`src/rtl/jtframe_z80_sysctl_pkg.sv`:
```
// Shared constants and helpers for the Z80 system controller.
// Holds the default refresh-address bit map used by Popeye and Sky Skipper boards.
package jtframe_z80_sysctl_pkg;

    // Refresh-cycle address bits used by the original Popeye/Sky Skipper glue
    localparam int POPEYE_NMI_BIT   = 9;
    localparam int POPEYE_KICK_BIT  = 5;
    localparam int SKYSKIP_NMI_BIT  = 9;
    localparam int SKYSKIP_KICK_BIT = 5;

    localparam int NMI_BIT_DEF  = POPEYE_NMI_BIT;
    localparam int KICK_BIT_DEF = POPEYE_KICK_BIT;

    typedef struct packed {
        logic nmi_en;
        logic kick;
    } rfsh_ctl_t;

    function automatic logic rising(input logic now, input logic last);
        return now & ~last;
    endfunction

endpackage

```
`src/rtl/jtframe_z80_sysctl_wait.sv`:
```
// SDRAM wait-state generator: one pending flag per chip-select channel,
// set on the chip-select rising edge and cleared by the channel's data-valid strobe.
module jtframe_z80_sysctl_wait
    import jtframe_z80_sysctl_pkg::*;
#(
    parameter int NCS = 1
)(
    input  logic           clk,
    input  logic           rst,
    input  logic [NCS-1:0] cs,
    input  logic [NCS-1:0] ok,
    input  logic           pause,
    output logic           wait_n
);

    logic [NCS-1:0] cs_l;
    logic [NCS-1:0] pending;
    logic [NCS-1:0] cs_edge;

    always_comb begin
        cs_edge = '0;
        for (int i = 0; i < NCS; i++) begin
            cs_edge[i] = rising(cs[i], cs_l[i]);
        end
    end

    // An ok arriving with a new edge belongs to the previous access, so the edge wins
    always_ff @(posedge clk or posedge rst) begin
        if (rst) begin
            cs_l    <= '0;
            pending <= '0;
            wait_n  <= 1'b1;
        end else begin
            cs_l    <= cs;
            pending <= cs_edge | (pending & ~ok);
            wait_n  <= ~(|pending | pause);
        end
    end

endmodule

```
`src/rtl/jtframe_z80_sysctl.sv`:
```
// Z80 system controller: SDRAM wait states, VB-driven NMI/INT, refresh-address watchdog.
// Define SYSCTL_WATCHDOG_EN to build the watchdog; otherwise cpu_rst is tied low.
module jtframe_z80_sysctl
    import jtframe_z80_sysctl_pkg::*;
#(
    parameter int NCS      = 1,
    parameter int NMI_BIT  = NMI_BIT_DEF,
    parameter int KICK_BIT = KICK_BIT_DEF,
    parameter int INT_EN   = 0,
    parameter int WDW      = 4,
    parameter int RST_LEN  = 4
)(
    input  logic           clk,
    input  logic           rst,
    input  logic           cen,
    input  logic           pause,
    input  logic [NCS-1:0] cs,
    input  logic [NCS-1:0] ok,
    input  logic           mreq_n,
    input  logic           iorq_n,
    input  logic           m1_n,
    input  logic           rfsh_n,
    input  logic [15:0]    A,
    input  logic           vb,
    output logic           wait_n,
    output logic           nmi_n,
    output logic           int_n,
    output logic           cpu_rst
);

    logic      rf;
    logic      rf_l;
    logic      vb_l;
    logic      vb_pos;
    logic      iack;
    rfsh_ctl_t ctl;
    logic      unused;

    assign rf     = ~rfsh_n & ~mreq_n;
    assign vb_pos = rising(vb, vb_l);
    assign iack   = ~m1_n & ~iorq_n;
    assign unused = &{1'b0, A, iack, ctl.kick};

    jtframe_z80_sysctl_wait #(
        .NCS    ( NCS    )
    ) u_wait (
        .clk    ( clk    ),
        .rst    ( rst    ),
        .cs     ( cs     ),
        .ok     ( ok     ),
        .pause  ( pause  ),
        .wait_n ( wait_n )
    );

    // Refresh cycles carry the NMI enable and watchdog kick on the address bus
    always_ff @(posedge clk or posedge rst) begin
        if (rst) begin
            rf_l       <= 1'b0;
            vb_l       <= 1'b0;
            ctl.nmi_en <= 1'b0;
            ctl.kick   <= 1'b1;
            nmi_n      <= 1'b1;
        end else if (cen) begin
            rf_l <= rf;
            vb_l <= vb;
            if (rising(rf, rf_l)) begin
                ctl.nmi_en <= A[NMI_BIT];
                ctl.kick   <= A[KICK_BIT];
            end
            if (!ctl.nmi_en) begin
                nmi_n <= 1'b1;
            end else if (vb_pos) begin
                nmi_n <= 1'b0;
            end
        end
    end

    generate
        if (INT_EN != 0) begin : g_int
            always_ff @(posedge clk or posedge rst) begin
                if (rst) begin
                    int_n <= 1'b1;
                end else if (cen) begin
                    if (vb_pos) begin
                        int_n <= 1'b0;
                    end else if (iack) begin
                        int_n <= 1'b1;
                    end
                end
            end
        end else begin : g_no_int
            assign int_n = 1'b1;
        end
    endgenerate

`ifdef SYSCTL_WATCHDOG_EN
    localparam int PW = $clog2(RST_LEN + 1);

    logic           vb_wl;
    logic           vb_wpos;
    logic           wd_hold;
    logic           wd_carry;
    logic [WDW-1:0] wd_cnt;
    logic [PW-1:0]  pulse;

    // The watchdog sees every VB edge on clk, independent of the CPU clock enable
    assign vb_wpos  = rising(vb, vb_wl);
    assign wd_hold  = ctl.nmi_en | ctl.kick;
    assign wd_carry = ~wd_hold & vb_wpos & (&wd_cnt);

    always_ff @(posedge clk or posedge rst) begin
        if (rst) begin
            vb_wl   <= 1'b0;
            wd_cnt  <= '0;
            pulse   <= '0;
            cpu_rst <= 1'b0;
        end else begin
            vb_wl   <= vb;
            cpu_rst <= pulse != '0;
            if (wd_hold) begin
                wd_cnt <= '0;
            end else if (vb_wpos) begin
                wd_cnt <= wd_cnt + 1'b1;
            end
            if (wd_carry) begin
                pulse <= PW'(RST_LEN);
            end else if (pulse != '0) begin
                pulse <= pulse - 1'b1;
            end
        end
    end
`else
    assign cpu_rst = 1'b0;
`endif

endmodule

```
`config.mk`:
```
export PLATFORM = ihp-sg13g2
export DESIGN_NAME = jtframe_z80_sysctl
export DESIGN_NICKNAME = d
export VERILOG_FILES = /design/src/rtl/jtframe_z80_sysctl_pkg.sv /design/src/rtl/jtframe_z80_sysctl_wait.sv /design/src/rtl/jtframe_z80_sysctl.sv
export SDC_FILE = /design/constraint.sdc
export NUM_CORES = 1
export LEC_CHECK = 0
export BUFFER_PORTS_ARGS = -buffer_cell sg13g2_buf_4
export CAP_MARGIN = 20
export CORE_AREA = 18 18 81 84
export DETAILED_ROUTE_END_ITERATION = 6
export DIE_AREA = 0 0 99 102
export GPL_TIMING_DRIVEN = 0
export SETUP_SLACK_MARGIN = 0.02
export SLEW_MARGIN = 20
export SYNTH_ARGS = -nofsm -noshare
export SYNTH_HDL_FRONTEND = slang
export SYNTH_SLANG_ARGS = --single-unit
```
`constraint.sdc`:
```
create_clock -name clk -period 0.84 [get_ports clk]
set_input_delay 0.168 -clock clk [delete_from_list [all_inputs] [get_ports clk]]
set_output_delay 0.168 -clock clk [all_outputs]
set_load 0.03 [all_outputs]
```
---- Word-level counts from Yosys, hierarchy flattened ----
Cells that the tools add are included.
storage, ports and cells
  register bits after elaboration ......... 7
  bits in latches ......................... 0
  memory bits (writable) .................. 0
  ROM bits ................................ 0
  input port bits ......................... 27
  output and inout port bits .............. 4
  word-level logic and storage cells ...... 26
  memories kept ........................... 0
operators by class
  $add $sub $neg .......................... 0
  multipliers ............................. 0
  divide/modulo/power cells ............... 0
  order comparisons ....................... 0
  equal/unequal tests ..................... 1
  shift-type cells ........................ 0
  multiplexer cells ....................... 2
  bitwise operators ....................... 14
  reduce and logical (&&, ||, !) cells .... 2
operators by type and width
  kind                  number
  $not A1 Y1            7
  $and A1 B1 Y1         5
  $reduce_and A2 Y1     2
  $mux W1               2
  $ne A2 B2 Y1 const B  1
  $or A1 B1 Y1          2

---- Longest topological paths before layout ----
Gate-level depths: netlist of run 1.
  depth in word-level cells ............... 4
  mapped depth ............................ 3
  gate-level depth less buffers ........... 3

---- By module ----
Synthesis of run 1 repeated with hierarchy kept, for this count alone.
unflattened totals
  cell total of the unflattened synthesis .. 27
  area total of the unflattened synthesis .. 537.0 um^2
modules (own cells, without submodules)
  module                   instances  cells an instance  area an instance (um^2)  seq. area each (um^2)
  jtframe_z80_sysctl       1          18                 344.7                    196.0
  jtframe_z80_sysctl_wait  1          9                  192.3                    147.0

---- Worst setup path after synthesis of run 1 ----
Ideal clock, no wire load.
  path type ............................... input port to flip-flop
  start point ............................. input mreq_n
  end point ............................... register ctl[1] (netlist bit)
  library setup time ...................... 0.118 ns
  data arrival time ....................... 0.447 ns
  data required time ...................... 0.722 ns
  setup slack ............................. 0.275 ns
  stages on the path ...................... 3
  path buffers ............................ 0
  cell sequence ........................... nor2_2 nand3b_1 mux2_1
on the way
  cells in the longest elaborated chain, start to end .. 4
ends and longest elaborated chain
  element                             RTL line                      RTL
  start: declaration                  jtframe_z80_sysctl.sv:19      input logic mreq_n,
  $not A1 Y1                          jtframe_z80_sysctl.sv:39      assign rf = ~rfsh_n & ~mreq_n;
  $and A1 B1 Y1                       jtframe_z80_sysctl.sv:39
  $and A1 B1 Y1                       jtframe_z80_sysctl_pkg.sv:20  return now & ~last;
  $reduce_and A2 Y1 (no source line)  --
  end: declaration                    jtframe_z80_sysctl.sv:36      rfsh_ctl_t ctl;
Every way passes these cells.
A chain may end at the register's enable or synchronous reset.

---- Worst setup path in the final report of run 1 ----
  start point ............................. register nmi_n
  end point ............................... output nmi_n
RTL lines
  element                   RTL line                  RTL
  start: declaration        jtframe_z80_sysctl.sv:26  output logic nmi_n,
  start signal: assignment  jtframe_z80_sysctl.sv:62  nmi_n <= 1'b1;
  start signal: assignment  jtframe_z80_sysctl.sv:71  nmi_n <= 1'b1;
  start signal: assignment  jtframe_z80_sysctl.sv:73  nmi_n <= 1'b0;
No word-level cell between the ends.

==> results of run 1 <==
-- through the flow --
step	setup slack [ns]	area, µm²	hold WS, ns	std cells	util, %
finish	0.195	722	0.111	41	18.0
global route	0.157	722	0.0962	41	18.0
CTS	0.186	722	0.106	41	18.0
detailed placement	0.190	689	0.264	37	17.2
global placement	0.203	689	0.255	37	17.2
floorplan	0.275	530	0.200	26	-
-- cell usage in the layout (no fill, tap or decap), drive strengths merged, types with 2 or more instances in the layout --
cell type / Yosys / routed
buf: 2 / 16
dfrbpq: 7 / 7
inv: 5 / 6
mux2: 3 / 3
nand3b: 2 / 2
-- where the power goes --
group	switching, µW	internal (µW)	total, µW
combinational	42.8	55.8	98.6
sequential	9.48	490	500
clock	70.6	73.9	145
-- layout make-up --
class	count	area (µm²)	share of cell area, %
flip-flops and latches	7	343	47.5
inverters	5	27.2	3.77
clock inverters	1	5.44	0.754
tie cells	2	14.5	2.01
clock buffers	3	27.2	3.77
plain buffers	2	14.5	2.01
repair buffers	11	160	22.1
multi-input cells	10	131	18.1
-- logic make-up (layout without fill, tap and decap cells) --
| logic type | after synthesis | after routing | share of synthesized area, % |
|---|---|---|---|
| AND/OR/NAND/NOR | 5 | 5 | 10.3 |
| multiplexers | 3 | 3 | 10.6 |
| other | 2 | 2 | 2.74 |
| AO/OA/AOI/OAI | 2 | 2 | 3.76 |
| flip-flops | 7 | 7 | 64.7 |
| buffers and inverters | 7 | 22 | 7.88 |
-- cell usage after synthesis, drive strengths merged --
cell type	number
a22oi	1
buf	2
dfrbpq	7
inv	5
mux2	3
nand2b	1
nand3b	2
nor2	1
o21ai	1
or2	1
tiehi	1
tielo	1
-- registers in the layout, indices dropped and copies added, names as in the netlist --
signal          cells
ctl                 1
u_wait.cs_l         1
u_wait.wait_n       1
rf_l                1
u_wait.pending      1
vb_l                1
nmi_n               1
-- worst paths after layout --
kind,to,cells after the start,slack [ns],startpoint
min in group asynchronous,u_wait.cs_l,2,0.37,rst
worst min register to register,u_wait.pending,1,0.27,u_wait.cs_l
worst min-delay path,u_wait.cs_l,1,0.11,cs
worst max register to register,ctl[1],2,0.29,rf_l
max in group asynchronous,ctl[1],2,0.45,rst
worst max-delay path,nmi_n,2,0.20,nmi_n
-- per-layer routing --
metal / global-route usage (%) / part of all wire (%)
Metal2: 2.26 / 41
Metal3: 3.16 / 59
Metal4: 0 / 0
Metal5: 0 / 0
==> results.tsv, run 1 <==
metric	value	unit
status	finished, final reports clean	
CTS tree	built	
Initial DRC Count	14	
RSZ-0062 raised after global routing	no	
initial antenna violation count	0	
DR pass1 iterations	2	
Hold Path Class	in2reg	
Num CTS Buffers	3	
clock buffer depth	2	
count of cell types in the netlist	13	
DR WL/cell	20.9	µm
Seq cells post-synth	7	
CP max FO	2	
hpwl dp	731	µm
area of the die	10100	µm²
critical path's top delay family	flip-flops	
critical path capture point type	output pin	
Fmax achieved	1550	MHz
Final Cycle Share	76.8	%
share of post-route cells with drive strength above 1	39.0	%
Max VDD drop	0.00524	V
Mapped Avg Cell Area	20.4	µm²
P&R area growth vs syn	36.3	%
first-pass GRT wire length	1310	µm
DRC Markers	0	
layout net count	69	
initial core utilization	13.2	%
Setup TNS	0	ns
crit path buf inv count	2	
die height	102	µm
vias per cell	4.66	
CTS Root Cell	buf_2	
CTS-repair resized insts	0	
via count	191	
DRT Wirelength	856	µm
crit path DAT	0.48	ns
H-tree levels	1	
Synth area leader	dfrbpq_1	
Post-Synthesis Cell Area	530	µm²
Routed Metal4 length	0	µm
Metal2 wire length	352	µm
slew of the pin with the lowest slew margin	0.188	ns
diodes inserted	0	
Mapped Cells	26	
fill count	290	
core area	4010	µm²
Worst Path Required	0.67	ns
max-fanout violation count	0	
Final Slew Violations	0	
P per Cell Area	1030	nW/µm²
final hold violations	0	
total gr overflow	0	
min Tclk post-route	0.645	ns
Rel. slew slack	92.5	%
Final Wtd Congestion	0.489	
Clock Sinks	7	
WL Metal3	504	µm
yosys warns	1	
Clock Latency Late Sink	0.14	ns
leakage	0.209	µW
setup bufs post-CTS	0	
row count	17	
Mapped Nets	53	
critical path, cell by cell	inv_1, buf_4	
Critical Path Start Type	flip-flop	
max cap viols	0	
Power Total	743	µW
Worst path max stage delay	0.18	ns
Well Taps	0	
vias in the first global route	215	
Synth area leaders	dfrbpq_1 65%, mux2_1 6.8%, inv_1 5.1%, nand3b_1 4.8%, mux2_2 3.8%	
clk_skew	0.0000527	ns
post-route ant nets	0	
Setup violations, final	0	
Port Buffers	11	
Die W	99	µm
Synth top area share	64.7	%
I/O pins	31	
GRT Total Usage	1.39	%
hold_buf cts	0	
critical path class	reg2out	
post-synthesis sequential area ratio	64.7	%
largest net degree at the start of global routing	8	
Clk pin slew, worst setup/hold paths	0.04	ns
Slowest-stage cell, CP	dfrbpq_1	
Note: power is estimated with default switching activity, not from simulation.
==> inputs of run 2 (changes only) <==
ABC_AREA = 1   (was default)
clock period = 0.8 ns   (was 0.84 ns; I/O delays follow)
==> run 2 against run 1 <==
Effect of this change: sequential share of layout area shrank 1.4 points; utilization grew 0.54 points; final cell count grew 15%; setup slack lost 0.036 ns; global-route usage grew 0.21 points; non-clock buffer count is the same; sequential cell count is the same; via count grew 13%; power grew 3.9%; largest cell class unchanged.
==> results.tsv, run 2 <==
metric	value	unit
Slowest-stage cell, CP	dfrbpq_1	
Synth Flop Type	dfrbpq_1	
CP max FO	2	
initial antenna violation count	0	
Placed Area	711	µm²
clock buffer depth	2	
area of the die	10100	µm²
Clk pin slew, worst setup/hold paths	0.05	ns
leakage	0.206	µW
Setup TNS	0	ns
via count	215	
Seq cells post-synth	7	
max cap viols	0	
CP startpoint	nmi_n	
Mapped Avg Cell Area	17.2	µm²
commonest non-fill, non-tap cells in the layout	11 x buf_4, 7 x dfrbpq_1, 6 x inv_1	
hpwl dp	803	µm
Die W	99	µm
hold_buf cts	0	
share of post-route cells with drive strength above 1	38.3	%
yosys warns	1	
post-route ant nets	0	
total gr overflow	0	
count of cell types in the netlist	14	
Hold Path Class	in2reg	
Post-Synthesis Cell Area	552	µm²
Initial DRC Count	6	
Critical Path Start Type	flip-flop	
min Tclk post-route	0.640	ns
slew of the pin with the lowest slew margin	0.194	ns
crit path DAT	0.48	ns
Mapped Nets	59	
diodes inserted	0	
I/O pins	31	
DRT Wirelength	948	µm
critical path class	reg2out	
fill count	297	
synth cell count leaders	7 x dfrbpq_1, 5 x inv_1, 4 x nand2_1	
P&R area growth vs syn	34.9	%
vias per cell	4.57	
setup bufs post-CTS	0	
max-fanout violation count	0	
GRT Total Usage	1.60	%
DR WL/cell	20.2	µm
Num CTS Buffers	3	
Rel. slew slack	92.3	%
final hold violations	0	
Post-Place Worst Slack	0.229	ns
Synth area leaders	dfrbpq_1 62%, nand2_1 5.3%, inv_1 4.9%, nor2_2 3.9%, mux2_2 3.6%	
CTS Root Cell	buf_2	
Port Buffers	11	
clk_skew	0.00223	ns
Setup violations, final	0	
Final Cycle Share	80.1	%
Max VDD drop	0.00166	V
Worst Path Required	0.64	ns
critical path capture point type	output pin	
cell area after layout	744	µm²
first-pass GRT wire length	1600	µm
Clock Sinks	7	
launching point of the worst reg2reg path	rf_l	
DRC Markers	0	
worst hold start	cs	
most common cell after layout, fill and taps aside	buf_4	
post-synthesis sequential area ratio	62.2	%
layout net count	75	
Clock Latency Late Sink	0.15	ns
initial core utilization	13.8	%
DR pass1 iterations	2	
final worst slack	0.160	ns
RSZ-0062 raised after global routing	no	
vias in the first global route	272	
H-tree levels	1	
critical path's top delay family	flip-flops	
largest net degree at the start of global routing	8	
most frequent cell after synthesis	dfrbpq_1	
die height	102	µm
Final Wtd Congestion	0.495	
Mapped Cells	32	
CTS-repair resized insts	0	
status	finished, final reports clean	
crit path buf inv count	2	
P per Cell Area	1040	nW/µm²
Fmax achieved	1560	MHz
Final Slew Violations	0	
Synth area leader	dfrbpq_1	
CTS tree	built	
Synth top area share	62.2	%
row count	17	
critical path, cell by cell	inv_1, buf_4	
core area	4010	µm²
Worst path max stage delay	0.17	ns
Well Taps	0	
run 2: cell count changes after synthesis, moves of 2 or more:
cell | previous run | this run
nand3_1 | 0 | 2
mux2_1 | 2 | 0
nand2_1 | 0 | 4
nand3b_1 | 2 | 0
run 2: worst reg2reg max path: stages (launching register included):
cell and delay (ns):
dfrbpq_1 0.19, nor2_2 0.07, nand2_1 0.05, nand2_1 0.04, nand2_1 0.04
run 2: cell type report:
class	count	area [µm²]	area share (%)
Timing Repair Buffer	11	160	21.5
Tie cell	2	14.5	1.95
Clock inverter	1	5.44	0.732
Inverter	6	38.1	5.12
Sequential cell	7	343	46.1
Clock buffer	3	27.2	3.66
Buffer	2	14.5	1.95
Multi-Input combinational cell	15	142	19.0
run 2: cell families after synthesis:
logic type | share of synthesized area [%]
other cells | 2.63
buf+inv | 9.54
mux | 3.62
compound gates | 4.93
simple gates | 17.1
flops | 62.2
run 2: through the flow:
step | hold slack, ns | power (µW) | util (%) | std cells
global placement | 0.256 | 618 | 17.7 | 43
global route | 0.0842 | 807 | 18.6 | 47
CTS | 0.0962 | 778 | 18.6 | 47
finish | 0.101 | 772 | 18.6 | 47
detailed placement | 0.258 | 621 | 17.7 | 43
floorplan | 0.192 | 571 | - | 32
run 2: power breakdown:
group          total, µW  internal [µW]  switching (µW)
clock                158           77.7            79.6
sequential           518            509            8.72
combinational       96.8           49.7            47.1
total                772            636             135
run 2: path summary, 6_finish.rpt:
kind,slack (ns),endpoint,depth (start not counted)
worst max-delay path,0.16,nmi_n,2
worst min-delay path,0.10,u_wait.cs_l,1
worst max register to register,0.30,ctl[1],4
worst min register to register,0.30,u_wait.wait_n,2
max in group asynchronous,0.41,vb_l,2
min in group asynchronous,0.37,rf_l,2
run 2: layer usage:
metal | part of all wire, % | track usage [%] | routed length, µm | vias up
Metal3 | 48 | 2.97 | 453 | 0
Metal4 | 0 | 0 | 0 | 0
Metal5 | 0 | 0 | 0 | -
Metal2 | 52 | 3.43 | 495 | 89
Metal1 | - | - | - | 126
